### config.mk
export PLATFORM = asap7
export DESIGN_NAME = conv_sequencer
export DESIGN_NICKNAME = d
export VERILOG_FILES = /design/src/rtl/conv_sequencer.sv
export SDC_FILE = /design/constraint.sdc
export NUM_CORES = 1
export LEC_CHECK = 0
export BUFFER_PORTS_ARGS = -buffer_cell BUFx2_ASAP7_75t_R
export CAP_MARGIN = 20
export CORE_MARGIN = 0.5
export CORE_UTILIZATION = 45
export CORNER = WC
export CTS_CLUSTER_DIAMETER = 10
export CTS_CLUSTER_SIZE = 40
export DETAILED_ROUTE_END_ITERATION = 10
export PLACE_DENSITY_LB_ADDON = 0.05
export SETUP_SLACK_MARGIN = 50.0
export SYNTH_ARGS = -nofsm -noshare
export SYNTH_HDL_FRONTEND = slang
export SYNTH_SLANG_ARGS = --single-unit
### constraint.sdc
# times in ps, capacitances in fF
create_clock -name clk -period 295 [get_ports clk]
set_input_delay 29.5 -clock clk [delete_from_list [all_inputs] [get_ports clk]]
set_output_delay 29.5 -clock clk [all_outputs]
set_load 10 [all_outputs]
### src/rtl/conv_sequencer.sv
// Control sequencer for the tiled binary convolution datapath: steps each 4x4 tile
// through read, XNOR, popcount, output and write phases, and reports run progress.
module conv_sequencer #(
    parameter int NUM_TILES = 16,
    parameter int READ_LAT  = 1
) (
    input  logic        clk,
    input  logic        reset_b,
    input  logic        dut_run,
    output logic [2:0]  cState,
    output logic        dut_busy,
    output logic [11:0] tile_index,
    output logic        run_done
);

    typedef enum logic [2:0] {
        ST_WAIT     = 3'b000,
        ST_READMEM  = 3'b001,
        ST_XNORS    = 3'b011,
        ST_COUNT1S  = 3'b010,
        ST_OUTPUTS  = 3'b110,
        ST_WRITEMEM = 3'b111,
        ST_DONE     = 3'b101,
        ST_SYSRESET = 3'b100
    } state_t;

    localparam logic [11:0] LAST_TILE = 12'(NUM_TILES - 1);
    localparam logic [1:0]  WAIT_MAX  = 2'(READ_LAT);

    state_t     state;
    logic [1:0] wait_cnt;

    // The state code itself is the datapath control word, so it leaves the flop untouched.
    assign cState = state;

    always_ff @(posedge clk or negedge reset_b) begin
        if (!reset_b) begin
            state      <= ST_SYSRESET;
            dut_busy   <= 1'b0;
            tile_index <= 12'd0;
            run_done   <= 1'b0;
            wait_cnt   <= 2'd0;
        end else begin
            run_done <= 1'b0;
            case (state)
                ST_SYSRESET: begin
                    state    <= ST_WAIT;
                    dut_busy <= 1'b0;
                end
                ST_WAIT: begin
                    if (dut_run) begin
                        state    <= ST_READMEM;
                        wait_cnt <= 2'd0;
                        dut_busy <= 1'b1;
                    end
                end
                ST_READMEM: begin
                    // Stretch the read phase so SRAM/WMEM data is valid before XNORS.
                    if (wait_cnt == WAIT_MAX) begin
                        state <= ST_XNORS;
                    end else begin
                        wait_cnt <= wait_cnt + 2'd1;
                    end
                end
                ST_XNORS:    state <= ST_COUNT1S;
                ST_COUNT1S:  state <= ST_OUTPUTS;
                ST_OUTPUTS:  state <= ST_WRITEMEM;
                ST_WRITEMEM: state <= ST_DONE;
                ST_DONE: begin
                    if (tile_index < LAST_TILE) begin
                        tile_index <= tile_index + 12'd1;
                        wait_cnt   <= 2'd0;
                        state      <= ST_READMEM;
                    end else begin
                        tile_index <= 12'd0;
                        run_done   <= 1'b1;
                        dut_busy   <= 1'b0;
                        state      <= ST_SYSRESET;
                    end
                end
                default: begin
                    state    <= ST_SYSRESET;
                    dut_busy <= 1'b0;
                end
            endcase
        end
    end

endmodule

* Word level (Yosys, flattened, before mapping) *
Index checks and enable logic that the tools add are counted.

storage, ports and cells
  word-level logic and storage cells = 41
  input port bits = 3
  output and inout bits = 17
  bits in registers = 19

cells by class
  order comparisons = 1
  multiplexer cells = 14
  reduce and logical (&&, ||, !) cells = 6
  eq/ne operators = 13
  $add $sub $neg = 2

operators with widths
  operator                 count
  $pmux W3 S8              1
  $add A12 B1 Y12 const B  1
  $eq A3 B3 Y1 const B     4
  $lt A12 B4 Y1 const B    1
  $mux W12                 1
  $ne A2 B2 Y1 const B     5
  $mux W3                  3
  $eq A3 B2 Y1 const B     2
  $mux W2                  3
  $pmux W2 S3              1
  $reduce_bool A3 Y1       2
  $mux W1                  4
  $reduce_and A4 Y1        1
  $eq A3 B1 Y1 const B     1
  $logic_not A3 Y1         1
  $pmux W1 S3              1
  $reduce_and A3 Y1        1
  $add A2 B1 Y2 const B    1
  $eq A2 B1 Y1 const B     1
  $reduce_and A2 Y1        1

* Longest topological paths before layout *
Gate-level depths: netlist (run 1).

  word-level depth = 3
  gate-level depth with buffers = 5

* Worst setup path after synthesis (run 1) *
Ideal clock, no wire load.

  kind = register to register
  start point = reg state[0] (netlist: cState[0])
  end point = reg wait_cnt[0]
  stages on the path, launching flop included = 5
  path buffers = 0
  arrival time = 324.1 ps
  data required time = 253.3 ps
  path slack = -70.7 ps
  setup time = 41.7 ps
  path through = DFFASRHQNx1 INVx1 AND2x2 AO32x1 OAI22x1

on the way
  cells in the longest elaborated chain, start to end = 3

RTL lines
  item                                                                        RTL line  source
  start, declared                                                             30        state_t state;
  start signal, assigned                                                      38        state <= ST_SYSRESET;
  start signal, assigned                                                      47        state <= ST_WAIT;
  start signal, assigned                                                      52        state <= ST_READMEM;
  $eq A3 B3 Y1, or another cell as far along                                  45        case (state)
  $ne A2 B2 Y1 (no source line) / $reduce_bool A3 Y1 (equally long branches)  n/a
  $reduce_and A4 Y1 (no source line)                                          n/a
  end signal, assigned                                                        62        wait_cnt <= wait_cnt + 2'd1;
  end, declared                                                               31        logic [1:0] wait_cnt;

Several ways; a longest one is shown, not always the timed one.
A chain may end at the register's enable or synchronous reset.

* Worst setup path in the final report (run 1) *
  start point = reg state[0] (netlist: cState[0])
  end point = reg tile_index[3]

on the way
  cells in the longest elaborated chain, start to end = 1

RTL lines
  item                  RTL line  source
  $eq A3 B3 Y1          45
  end signal, assigned  71        tile_index <= tile_index + 12'd1;
  end, declared         12        output logic [11:0] tile_index,

Every way passes these cells.

==> results of run 1 <==
per-layer routing:
metal | wire, um | vias to the layer above | global-route usage
M2 | 74 | 412 | 0.187
M1 | - | 291 | -
M4 | 17 | 16 | 0.0238
M7 | 0 | - | 0
M5 | 9 | 0 | 0.0370
M3 | 100 | 58 | 0.159
M6 | 0 | 0 | 0
state kept, by name, summed over array words and instances (netlist names):
register,flops
wait_cnt,2
tile_index,4
dut_busy,1
run_done,1
cState,3
power by group:
part | internal [mW] | total, mW | switching, mW | leakage, nW
Sequential | 0.0513 | 0.0600 | 0.00864 | 24.9
Combinational | 0.130 | 0.256 | 0.127 | 170
Clock | 0.0192 | 0.0317 | 0.0125 | 7.07
worst register-to-register path, delay by kind of cell, from the launching register on:
| family | cells | stage delay, ps |
|---|---|---|
| simple gates | 2 | 134 |
| xor+xnor | 1 | 21 |
| flops | 1 | 102 |
| buf+inv | 1 | 43 |
cell usage in the layout (no fill, tap or decap):
cell type / netlist / final
AND2x2_ASAP7_75t_R: 3 / 2
AND2x4_ASAP7_75t_R: 0 / 1
AO21x1_ASAP7_75t_R: 4 / 4
AO221x1_ASAP7_75t_R: 1 / 1
AO22x1_ASAP7_75t_R: 1 / 1
AO32x1_ASAP7_75t_R: 1 / 1
AOI21x1_ASAP7_75t_R: 2 / 2
AOI22x1_ASAP7_75t_R: 1 / 1
BUFx10_ASAP7_75t_R: 0 / 1
BUFx12f_ASAP7_75t_R: 1 / 4
BUFx2_ASAP7_75t_R: 8 / 22
BUFx3_ASAP7_75t_R: 1 / 11
BUFx6f_ASAP7_75t_R: 0 / 13
DFFASRHQNx1_ASAP7_75t_R: 11 / 11
INVx1_ASAP7_75t_R: 8 / 2
INVx11_ASAP7_75t_R: 0 / 1
INVx2_ASAP7_75t_R: 1 / 3
INVx3_ASAP7_75t_R: 0 / 3
INVx4_ASAP7_75t_R: 0 / 1
NAND2x1_ASAP7_75t_R: 2 / 2
NOR2x2_ASAP7_75t_R: 0 / 1
OA21x2_ASAP7_75t_R: 2 / 2
OAI21x1_ASAP7_75t_R: 1 / 1
OAI22x1_ASAP7_75t_R: 1 / 1
OR2x2_ASAP7_75t_R: 1 / 1
OR3x1_ASAP7_75t_R: 4 / 4
OR4x1_ASAP7_75t_R: 1 / 1
OR4x2_ASAP7_75t_R: 1 / 1
TIEHIx1_ASAP7_75t_R: 1 / 11
TIELOx1_ASAP7_75t_R: 1 / 8
XNOR2x1_ASAP7_75t_R: 1 / 1
XNOR2x2_ASAP7_75t_R: 2 / 2
path summary, 6_finish.rpt:
path | from | to | slack [ps] | cells past startpoint
max reg2reg | cState[0] | tile_index[3] | -32 | 4
min reg2reg | wait_cnt[1] | wait_cnt[1] | 80 | 1
max | cState[0] | tile_index[3] | -32 | 4
min in group clk | dut_run | wait_cnt[0] | 28 | 3
max in group asynchronous | reset_b | cState[2] | 234 | 3
min | reset_b | run_done | 10 | 3
through the flow:
step	setup WS, ps	setup TNS (ps)	area, um2
2_1_floorplan	-34.0	-124	9.80
3_3_place_gp	-16.8	-51.8	11.7
3_5_place_dp	-19.4	-59.2	11.7
4_1_cts	-30.7	-105	14.9
5_1_grt	-37.9	-187	15.8
6_report	-31.5	-140	15.8
repair_timing:
item                                    CTS  global route
hold buffers                              2             0
resized for setup                        53            11
pin swaps                                 8             4
endpoints found under the setup margin   20            20
setup buffers                            14             6
hold endpoints to repair                 11             0
cells by family (layout without fill, tap and decap cells):
family,count (synthesis),count (layout),synth area share
and+or+nand+nor,13,13,0.131
other,2,19,0.00971
buffers and inverters,20,61,0.165
xor gates and xnor gates,3,3,0.0550
DFF,11,11,0.463
AOI/OAI and AO/OA,14,14,0.176
final cells by class:
cell class,count,area share
Sequential cell,11,0.264
Inverter,10,0.0480
Multi-Input combinational cell,30,0.214
Clock buffer,4,0.0268
Timing Repair Buffer,47,0.335
Tie cell,19,0.0526
Tap cell,32,0.0591
==> flow_results.xml, run 1 <==
<?xml version="1.0" encoding="UTF-8"?>
<metrics>
  <group name="route">
    <metric name="postRouteAntennaNets" unit="">0</metric>
    <metric name="wl_per_cell" unit="um">1.31</metric>
    <metric name="drt-initial-drc-count" unit="">12</metric>
    <metric name="routed_via_density" unit="">5.08</metric>
    <metric name="drt_wl_total" unit="um">201</metric>
    <metric name="dr_total_vias" unit="">777</metric>
    <metric name="firstDrtPassIters" unit="">3</metric>
    <metric name="route.detailed.drc" unit="">0</metric>
  </group>
  <group name="placement">
    <metric name="post_placement_cell_count" unit="">127</metric>
    <metric name="gpl.final_weighted_congestion" unit="">0.503</metric>
    <metric name="hpwl" unit="um">119</metric>
    <metric name="io_buffers" unit="">11</metric>
  </group>
  <group name="clock_tree">
    <metric name="worst_skew_pair.late_latency" unit="ps">61</metric>
    <metric name="cts-buffers-inserted" unit="">3</metric>
    <metric name="max-clock-path-buffers" unit="">2</metric>
    <metric name="clk_pin_slew_worst_paths" unit="ps">37</metric>
    <metric name="cts_tree" unit="">done</metric>
    <metric name="cts_root_buf" unit="">BUFx2_ASAP7_75t_R</metric>
    <metric name="tritoncts_num_sinks" unit="">11</metric>
    <metric name="cts.htree.levels" unit="">1</metric>
  </group>
  <group name="critical_path">
    <metric name="timing.critical_path.required" unit="ps">328</metric>
    <metric name="crit_path_cell_trace" unit="">BUFx3, OR4x2, OR3x1, XNOR2x1</metric>
    <metric name="timing.critical_path.slowest_stage_cell" unit="">DFFASRHQNx1_ASAP7_75t_R</metric>
    <metric name="worstSetupPathType" unit="">reg2reg</metric>
    <metric name="family_with_the_most_delay_on_the_worst_path" unit="">simple AND/OR/NAND/NOR gates</metric>
    <metric name="worst_ep_arrival_time" unit="ps">360</metric>
    <metric name="cp-end-kind" unit="">flip-flop</metric>
    <metric name="worstPathMaxFanout" unit="">4</metric>
    <metric name="cp_num_buf_inv" unit="">1</metric>
    <metric name="crit_path_start_kind" unit="">flip-flop</metric>
    <metric name="max_stage_delay" unit="ps">102</metric>
  </group>
  <group name="synth">
    <metric name="most_numerous_cell_in_the_yosys_netlist" unit="">DFFASRHQNx1_ASAP7_75t_R</metric>
    <metric name="synth.avg_cell_area" unit="um2">0.143</metric>
    <metric name="synthesis.area" unit="um2">9.01</metric>
    <metric name="yosys_cell_types" unit="">27</metric>
    <metric name="synth_commonest_cells" unit="">11 x DFFASRHQNx1_ASAP7_75t_R, 8 x BUFx2_ASAP7_75t_R, 8 x INVx1_ASAP7_75t_R</metric>
    <metric name="synth-main-ff-cell" unit="">DFFASRHQNx1_ASAP7_75t_R</metric>
    <metric name="synth_largest_type_area_fraction" unit="">0.463</metric>
    <metric name="synth-seq-area-share" unit="">0.463</metric>
    <metric name="async_reset_ff_frac" unit="">1.00</metric>
    <metric name="synth_top_cell_by_area" unit="">DFFASRHQNx1_ASAP7_75t_R</metric>
    <metric name="synthesis.yosys.warnings" unit="">1</metric>
    <metric name="synthTopCellsByArea" unit="">DFFASRHQNx1_ASAP7_75t_R 46%, BUFx2_ASAP7_75t_R 6.5%, AO21x1_ASAP7_75t_R 3.9%, INVx1_ASAP7_75t_R 3.9%, OR3x1_ASAP7_75t_R 3.9%</metric>
    <metric name="ys_seq_elements" unit="">11</metric>
    <metric name="number_of_instances_in_the_synthesized_netlist" unit="">63</metric>
  </group>
  <group name="grt">
    <metric name="first_global_vias" unit="">693</metric>
    <metric name="grt_remaining_overflow" unit="">0</metric>
    <metric name="grtUsageTotal" unit="">0.0823</metric>
    <metric name="maximum_number_of_pins_on_one_net_before_global_route_repair" unit="">12</metric>
    <metric name="wire_length_of_the_first_global_routing_pass" unit="um">291</metric>
  </group>
  <group name="cells_and_area">
    <metric name="layout.nets" unit="">125</metric>
    <metric name="area_growth_syn_to_layout" unit="%">75.3</metric>
    <metric name="drive_gt1_frac" unit="">0.570</metric>
    <metric name="fillerInstances" unit="">85</metric>
    <metric name="regArea" unit="um2">4.17</metric>
    <metric name="fin_cells" unit="">153</metric>
    <metric name="multi_input_comb_area" unit="um2">3.38</metric>
    <metric name="postLayoutCoreUtil" unit="">0.825</metric>
    <metric name="antenna_cells" unit="">0</metric>
  </group>
  <group name="timing">
    <metric name="worst_clock_skew" unit="ps">5.66</metric>
    <metric name="fmax" unit="MHz">3060</metric>
    <metric name="setup_viol" unit="">8</metric>
    <metric name="layout_setup_ws" unit="ps">-31.5</metric>
    <metric name="unrepaired_setup_endpoints_after_global_routing" unit="">yes</metric>
    <metric name="fin_worst_hold_slack" unit="ps">10.4</metric>
    <metric name="final-max-slew-violation-count" unit="">0</metric>
    <metric name="slew_headroom" unit="">0.765</metric>
    <metric name="final-hold-violation-count" unit="">0</metric>
    <metric name="worst_slew_pin_slew" unit="ps">75.1</metric>
    <metric name="finalWorstPathRequiredPeriod" unit="ps">327</metric>
    <metric name="layout_worst_path_cycle_share" unit="">1.11</metric>
  </group>
  <group name="floorplanning">
    <metric name="chipWidth" unit="um">5.47</metric>
    <metric name="ios" unit="">20</metric>
    <metric name="floorplan.die_area" unit="um2">30.0</metric>
    <metric name="row_count" unit="">16</metric>
    <metric name="floorplan.initialDensity" unit="">0.471</metric>
    <metric name="die_height" unit="um">5.47</metric>
    <metric name="core_area" unit="um2">19.1</metric>
  </group>
  <group name="power_and_ir_drop">
    <metric name="powerDensity" unit="mW/mm2">22000</metric>
    <metric name="finalPower" unit="uW">348</metric>
    <metric name="p_leak" unit="nW">202</metric>
    <metric name="ir_drop" unit="mV">8.90</metric>
  </group>
  <group name="hold_path">
    <metric name="hold_class" unit="">in2async</metric>
  </group>
  <group name="run">
    <metric name="maxCapViolations" unit="">0</metric>
  </group>
  <group name="run_status">
    <metric name="failing_checks" unit="">setup timing</metric>
    <metric name="outcome" unit="">finished, violations left</metric>
  </group>
</metrics>
Power figures use the tool's default switching activity.
==> run 2: changes to the inputs <==
--- a/config.mk
+++ b/config.mk
@@ -13,8 +13,10 @@
 export CTS_CLUSTER_DIAMETER = 10
 export CTS_CLUSTER_SIZE = 40
 export DETAILED_ROUTE_END_ITERATION = 10
-export PLACE_DENSITY_LB_ADDON = 0.05
+export MAX_ROUTING_LAYER = M5
+export PLACE_DENSITY = 0.74
 export SETUP_SLACK_MARGIN = 50.0
+export SLEW_MARGIN = 20
 export SYNTH_ARGS = -nofsm -noshare
 export SYNTH_HDL_FRONTEND = slang
 export SYNTH_SLANG_ARGS = --single-unit
==> run 2 against run 1 <==
Compared with the run above:
- the run still ends with setup timing unresolved
- first-iteration DRC count is 17% lower
- critical path depth is 1 higher
- global-route usage is 1.9 points higher
- largest cell class is now registers
- highest routed layer unchanged
==> flow_results.xml, run 2 (synthesis results as in run 1) <==
<?xml version="1.0" encoding="UTF-8"?>
<metrics>
  <group name="power_and_ir_drop">
    <metric name="finalPower" unit="uW">295</metric>
    <metric name="ir_drop" unit="mV">6.79</metric>
    <metric name="powerDensity" unit="mW/mm2">21000</metric>
    <metric name="p_leak" unit="nW">162</metric>
  </group>
  <group name="cells_and_area">
    <metric name="drive_gt1_frac" unit="">0.531</metric>
    <metric name="fillerInstances" unit="">97</metric>
    <metric name="mostFrequentLayoutCells" unit="">25 x BUFx2_ASAP7_75t_R, 11 x DFFASRHQNx1_ASAP7_75t_R, 11 x TIEHIx1_ASAP7_75t_R</metric>
    <metric name="regArea" unit="um2">4.17</metric>
    <metric name="largest_register_ffs" unit="">4</metric>
    <metric name="regMostFlops" unit="">tile_index</metric>
    <metric name="multi_input_comb_area" unit="um2">3.27</metric>
    <metric name="antenna_cells" unit="">0</metric>
    <metric name="postLayoutCoreUtil" unit="">0.736</metric>
    <metric name="area_growth_syn_to_layout" unit="%">56.2</metric>
    <metric name="layout.nets" unit="">117</metric>
    <metric name="final_common_cell" unit="">BUFx2_ASAP7_75t_R</metric>
  </group>
  <group name="route">
    <metric name="firstDrtPassIters" unit="">2</metric>
    <metric name="drt-initial-drc-count" unit="">10</metric>
    <metric name="dr_total_vias" unit="">712</metric>
    <metric name="route.detailed.drc" unit="">0</metric>
    <metric name="drt_wl_total" unit="um">166</metric>
    <metric name="postRouteAntennaNets" unit="">0</metric>
    <metric name="routed_via_density" unit="">4.91</metric>
    <metric name="wl_per_cell" unit="um">1.14</metric>
  </group>
  <group name="grt">
    <metric name="first_global_vias" unit="">657</metric>
    <metric name="grtUsageTotal" unit="">0.101</metric>
    <metric name="wire_length_of_the_first_global_routing_pass" unit="um">262</metric>
    <metric name="grt_remaining_overflow" unit="">0</metric>
    <metric name="maximum_number_of_pins_on_one_net_before_global_route_repair" unit="">12</metric>
  </group>
  <group name="clock_tree">
    <metric name="tritoncts_num_sinks" unit="">11</metric>
    <metric name="max-clock-path-buffers" unit="">2</metric>
    <metric name="worst_skew_pair.late_latency" unit="ps">60</metric>
    <metric name="clk_pin_slew_worst_paths" unit="ps">32</metric>
    <metric name="cts.htree.levels" unit="">1</metric>
    <metric name="cts-buffers-inserted" unit="">3</metric>
    <metric name="cts_root_buf" unit="">BUFx2_ASAP7_75t_R</metric>
    <metric name="cts_tree" unit="">done</metric>
  </group>
  <group name="floorplanning">
    <metric name="ios" unit="">20</metric>
    <metric name="chipWidth" unit="um">5.47</metric>
    <metric name="floorplan.initialDensity" unit="">0.471</metric>
    <metric name="core_area" unit="um2">19.1</metric>
    <metric name="floorplan.die_area" unit="um2">30.0</metric>
    <metric name="die_height" unit="um">5.47</metric>
    <metric name="row_count" unit="">16</metric>
  </group>
  <group name="placement">
    <metric name="hpwl" unit="um">118</metric>
    <metric name="io_buffers" unit="">11</metric>
    <metric name="gpl.final_weighted_congestion" unit="">0.521</metric>
  </group>
  <group name="run_status">
    <metric name="outcome" unit="">finished, violations left</metric>
    <metric name="failing_checks" unit="">setup timing</metric>
  </group>
  <group name="timing">
    <metric name="fin_worst_hold_slack" unit="ps">12.7</metric>
    <metric name="final-hold-violation-count" unit="">0</metric>
    <metric name="final-max-slew-violation-count" unit="">0</metric>
    <metric name="layout_worst_path_cycle_share" unit="">1.07</metric>
    <metric name="tns" unit="ps">-84.4</metric>
    <metric name="layout_setup_ws" unit="ps">-20.6</metric>
    <metric name="fmax" unit="MHz">3170</metric>
    <metric name="setup_viol" unit="">7</metric>
    <metric name="worst_slew_pin_slew" unit="ps">78.8</metric>
    <metric name="worst_clock_skew" unit="ps">3.83</metric>
    <metric name="unrepaired_setup_endpoints_after_global_routing" unit="">yes</metric>
    <metric name="finalWorstPathRequiredPeriod" unit="ps">316</metric>
    <metric name="slew_headroom" unit="">0.754</metric>
  </group>
  <group name="critical_path">
    <metric name="cp-end-kind" unit="">flip-flop</metric>
    <metric name="worstSetupPathType" unit="">reg2reg</metric>
    <metric name="worst_ep_arrival_time" unit="ps">346</metric>
    <metric name="regToRegSetupSlack" unit="ps">-21</metric>
    <metric name="crit_path_start_kind" unit="">flip-flop</metric>
    <metric name="worstPathMaxFanout" unit="">4</metric>
    <metric name="timing.critical_path.required" unit="ps">326</metric>
  </group>
  <group name="hold_path">
    <metric name="hold_class" unit="">in2async</metric>
  </group>
  <group name="run">
    <metric name="maxCapViolations" unit="">0</metric>
  </group>
</metrics>
-- run 2: cell types whose count changed in the layout (fill, tap and decap cells not counted), moves of 2 or more --
| cell | previous run | this run |
|---|---|---|
| INVx2_ASAP7_75t_R | 3 | 5 |
| BUFx2_ASAP7_75t_R | 22 | 25 |
| BUFx12f_ASAP7_75t_R | 4 | 1 |
| BUFx6f_ASAP7_75t_R | 13 | 10 |
| BUFx3_ASAP7_75t_R | 11 | 7 |
-- run 2: path summary, 6_finish.rpt --
kind,end,cells after the start,startpoint
worst max-delay path,tile_index[3],5,cState[1]
worst min-delay path,dut_busy,3,reset_b
worst max register to register,tile_index[3],5,cState[1]
worst min register to register,wait_cnt[1],1,wait_cnt[1]
max in group asynchronous,cState[2],3,reset_b
min in group clk,wait_cnt[0],3,dut_run
-- run 2: layer usage --
layer  global-route usage  vias to the layer above  routed length [um]
M7                      -                        -                   0
M6                      -                        0                   0
M5                 0.0524                        0                  11
M4                 0.0268                       16                  11
M3                  0.148                       39                  78
M2                  0.158                      383                  64
M1                      -                      274                   -
-- run 2: what timing repair did --
item | 4_1_cts | 5_1_grt
resized for setup | 38 | 4
endpoints found under the setup margin | 20 | 20
hold endpoints to repair | 11 | 0
pin swaps | 6 | 1
gates cloned | 0 | 0
hold buffers | 2 | 0
setup buffers | 7 | 4
-- run 2: where the power goes --
group / leakage (nW) / switching [mW] / total [mW] / internal [mW]
Clock: 3.77 / 0.0116 / 0.0223 / 0.0107
Combinational: 133 / 0.113 / 0.211 / 0.0982
Sequential: 24.9 / 0.0100 / 0.0614 / 0.0514
Total: 162 / 0.135 / 0.295 / 0.160
-- run 2: through the flow --
stage | instance area [um2] | std cells | worst slack, ps
floorplan | 9.80 | 80 | -34.0
global placement | 11.8 | 128 | -13.5
detailed placement | 11.8 | 128 | -16.3
CTS | 13.7 | 141 | -19.9
global route | 14.1 | 145 | -29.2
finish | 14.1 | 145 | -20.6
-- run 2: critical path, stage by stage, from the launching register on --
cell                     delay (ps)
DFFASRHQNx1_ASAP7_75t_R          90
BUFx6f_ASAP7_75t_R               37
INVx11_ASAP7_75t_R               10
OR4x2_ASAP7_75t_R                72
OR3x1_ASAP7_75t_R                55
XNOR2x1_ASAP7_75t_R              22
-- run 2: area by class of cell --
cell class | count | area share
tie cells | 19 | 0.0591
multi-input cells | 30 | 0.232
inverters | 10 | 0.0508
flip-flops and latches | 11 | 0.296
well taps | 32 | 0.0663
repair buffers | 39 | 0.275
clock buffers | 4 | 0.0207
==> run 3: changes to the inputs <==
--- a/config.mk
+++ b/config.mk
@@ -7,15 +7,18 @@
 export LEC_CHECK = 0
 export BUFFER_PORTS_ARGS = -buffer_cell BUFx2_ASAP7_75t_R
 export CAP_MARGIN = 20
+export CELL_PAD_IN_SITES_DETAIL_PLACEMENT = 2
+export CELL_PAD_IN_SITES_GLOBAL_PLACEMENT = 2
 export CORE_MARGIN = 0.5
-export CORE_UTILIZATION = 45
+export CORE_UTILIZATION = 29
 export CORNER = WC
 export CTS_CLUSTER_DIAMETER = 10
 export CTS_CLUSTER_SIZE = 40
 export DETAILED_ROUTE_END_ITERATION = 10
 export MAX_ROUTING_LAYER = M5
-export PLACE_DENSITY = 0.74
+export PLACE_DENSITY_LB_ADDON = 0.1
 export SETUP_SLACK_MARGIN = 50.0
+export SKIP_CTS_REPAIR_TIMING = 1
 export SLEW_MARGIN = 20
 export SYNTH_ARGS = -nofsm -noshare
 export SYNTH_HDL_FRONTEND = slang
==> run 3 against run 2 <==
Compared with the run above:
- the run still ends with setup timing unresolved
- sequential share of layout area down 1.9 points
- hold slack worse by 0.26 ps
- sequential cell count unchanged
- cell count up 7.6%
==> flow_results.xml, run 3 (synthesis results as in run 1) <==
<?xml version="1.0" encoding="UTF-8"?>
<metrics>
  <group name="clock_tree">
    <metric name="cts.htree.levels" unit="">1</metric>
    <metric name="cts-buffers-inserted" unit="">3</metric>
    <metric name="cts_tree" unit="">done</metric>
    <metric name="clk_pin_slew_worst_paths" unit="ps">34</metric>
    <metric name="max-clock-path-buffers" unit="">2</metric>
    <metric name="tritoncts_num_sinks" unit="">11</metric>
    <metric name="cts_root_buf" unit="">BUFx2_ASAP7_75t_R</metric>
    <metric name="worst_skew_pair.late_latency" unit="ps">61</metric>
  </group>
  <group name="grt">
    <metric name="first_global_vias" unit="">681</metric>
    <metric name="wire_length_of_the_first_global_routing_pass" unit="um">302</metric>
    <metric name="grtUsageTotal" unit="">0.0778</metric>
    <metric name="maximum_number_of_pins_on_one_net_before_global_route_repair" unit="">12</metric>
    <metric name="grt_remaining_overflow" unit="">0</metric>
  </group>
  <group name="critical_path">
    <metric name="crit_path_start_kind" unit="">flip-flop</metric>
    <metric name="timing.critical_path.slowest_stage_cell" unit="">DFFASRHQNx1_ASAP7_75t_R</metric>
    <metric name="family_with_the_most_delay_on_the_worst_path" unit="">simple AND/OR/NAND/NOR gates</metric>
    <metric name="cp_num_buf_inv" unit="">1</metric>
    <metric name="worst_ep_arrival_time" unit="ps">360</metric>
    <metric name="crit_path_cell_trace" unit="">BUFx3, OR4x2, OR3x1, XNOR2x1</metric>
    <metric name="cp-end-kind" unit="">flip-flop</metric>
    <metric name="timing.critical_path.required" unit="ps">328</metric>
    <metric name="max_stage_delay" unit="ps">110</metric>
    <metric name="regToRegSetupSlack" unit="ps">-32</metric>
    <metric name="worstSetupPathType" unit="">reg2reg</metric>
    <metric name="worstPathMaxFanout" unit="">3</metric>
  </group>
  <group name="placement">
    <metric name="hpwl" unit="um">142</metric>
    <metric name="placed_area" unit="um2">12.1</metric>
    <metric name="gpl.final_weighted_congestion" unit="">0.498</metric>
    <metric name="io_buffers" unit="">11</metric>
  </group>
  <group name="route">
    <metric name="wl_per_cell" unit="um">1.34</metric>
    <metric name="detailroute.wirelength.m3" unit="um">111</metric>
    <metric name="dr_total_vias" unit="">714</metric>
    <metric name="postRouteAntennaNets" unit="">0</metric>
    <metric name="wirelength_m2" unit="um">76</metric>
    <metric name="route.detailed.drc" unit="">0</metric>
    <metric name="drt_wl_total" unit="um">209</metric>
    <metric name="drt-initial-drc-count" unit="">13</metric>
    <metric name="routed_via_density" unit="">4.58</metric>
    <metric name="maxUsedRoutingLayer" unit="">M5</metric>
    <metric name="wl_m4" unit="um">11</metric>
    <metric name="firstDrtPassIters" unit="">2</metric>
  </group>
  <group name="timing">
    <metric name="layout_setup_ws" unit="ps">-31.6</metric>
    <metric name="fin_worst_hold_slack" unit="ps">12.4</metric>
    <metric name="layout_worst_path_cycle_share" unit="">1.11</metric>
    <metric name="final-hold-violation-count" unit="">0</metric>
    <metric name="final-max-slew-violation-count" unit="">0</metric>
    <metric name="fmax" unit="MHz">3060</metric>
    <metric name="setup_viol" unit="">11</metric>
    <metric name="finalWorstPathRequiredPeriod" unit="ps">327</metric>
    <metric name="slew_headroom" unit="">0.755</metric>
    <metric name="worst_slew_pin_slew" unit="ps">78.5</metric>
    <metric name="unrepaired_setup_endpoints_after_global_routing" unit="">yes</metric>
    <metric name="worst_clock_skew" unit="ps">4.27</metric>
  </group>
  <group name="power_and_ir_drop">
    <metric name="p_clk_frac" unit="">0.072</metric>
    <metric name="power_report.internal_total" unit="uW">179</metric>
    <metric name="ir_drop" unit="mV">9.52</metric>
    <metric name="p_switching" unit="uW">141</metric>
    <metric name="p_leak" unit="nW">178</metric>
    <metric name="powerDensity" unit="mW/mm2">21300</metric>
    <metric name="comb_power_share" unit="">0.736</metric>
    <metric name="share_seq_of_total_power" unit="">0.192</metric>
    <metric name="power_switching_share" unit="">0.440</metric>
  </group>
  <group name="cells_and_area">
    <metric name="mostFrequentLayoutCells" unit="">26 x BUFx2_ASAP7_75t_R, 11 x DFFASRHQNx1_ASAP7_75t_R, 11 x TIEHIx1_ASAP7_75t_R</metric>
    <metric name="design_area" unit="um2">15.0</metric>
    <metric name="regMostFlops" unit="">tile_index</metric>
    <metric name="drive_gt1_frac" unit="">0.543</metric>
    <metric name="antenna_cells" unit="">0</metric>
    <metric name="layout.nets" unit="">120</metric>
    <metric name="area_growth_syn_to_layout" unit="%">66.8</metric>
    <metric name="largest_register_ffs" unit="">4</metric>
    <metric name="final_common_cell" unit="">BUFx2_ASAP7_75t_R</metric>
  </group>
  <group name="floorplanning">
    <metric name="row_count" unit="">20</metric>
    <metric name="core_area" unit="um2">29.7</metric>
    <metric name="die_height" unit="um">6.57</metric>
    <metric name="chipWidth" unit="um">6.57</metric>
    <metric name="floorplan.initialDensity" unit="">0.303</metric>
    <metric name="floorplan.die_area" unit="um2">43.2</metric>
    <metric name="ios" unit="">20</metric>
  </group>
  <group name="run">
    <metric name="maxCapViolations" unit="">0</metric>
  </group>
  <group name="hold_path">
    <metric name="hold_class" unit="">in2async</metric>
  </group>
  <group name="run_status">
    <metric name="outcome" unit="">finished, violations left</metric>
    <metric name="failing_checks" unit="">setup timing</metric>
  </group>
</metrics>
run 3: cell count changes in the layout (fill, tap and decap cells not counted):
cell                 change
BUFx12f_ASAP7_75t_R      +3
BUFx2_ASAP7_75t_R        +1
BUFx6f_ASAP7_75t_R       -1
INVx2_ASAP7_75t_R        -1
INVx3_ASAP7_75t_R        +1
run 3: worst reg2reg max path: stages (launching register included):
cell	delay, ps
DFFASRHQNx1_ASAP7_75t_R	110
BUFx3_ASAP7_75t_R	43
OR4x2_ASAP7_75t_R	69
OR3x1_ASAP7_75t_R	56
XNOR2x1_ASAP7_75t_R	21
run 3: stage by stage:
| step | power [mW] | worst slack (ps) | util | setup TNS [ps] | instances |
|---|---|---|---|---|---|
| after floorplan | 0.192 | -34.0 | - | -124 | 80 |
| after global placement | 0.229 | -15.2 | 0.407 | -62.9 | 136 |
| after detailed placement | 0.230 | -22.1 | 0.407 | -81.7 | 136 |
| after CTS | 0.253 | -49.6 | 0.417 | -313 | 140 |
| after global routing | 0.331 | -42.2 | 0.505 | -279 | 156 |
| final | 0.320 | -31.6 | 0.505 | -173 | 156 |
run 3: power by group through the flow:
stage	combinational, mW	sequential (mW)	clock (mW)
floorplan	0.128	0.0634	0
global placement	0.167	0.0626	0
detailed placement	0.167	0.0626	0
CTS	0.168	0.0617	0.0236
global route	0.243	0.0622	0.0254
finish	0.235	0.0614	0.0229
run 3: worst paths after layout:
kind | from | endpoint | depth (start not counted)
max | cState[0] | tile_index[3] | 4
min | reset_b | tile_index[0] | 3
max reg2reg | cState[0] | tile_index[3] | 4
min reg2reg | wait_cnt[1] | wait_cnt[1] | 1
max in group asynchronous | reset_b | cState[2] | 3
min in group clk | dut_run | wait_cnt[0] | 3
run 3: area by class of cell:
class | instances | area [um2]
fillers | 221 | 14.7
flip-flops and latches | 11 | 4.17
inverters | 10 | 0.729
repair buffers | 42 | 4.58
tie cells | 19 | 0.831
clock buffers | 4 | 0.292
well taps | 40 | 1.17
multi-input cells | 30 | 3.27
run 3: routing by layer:
layer	track usage	vias to the layer above
M5	0.0428	0
M1	-	280
M7	-	-
M3	0.108	27
M2	0.124	388
M6	-	0
M4	0.0228	19
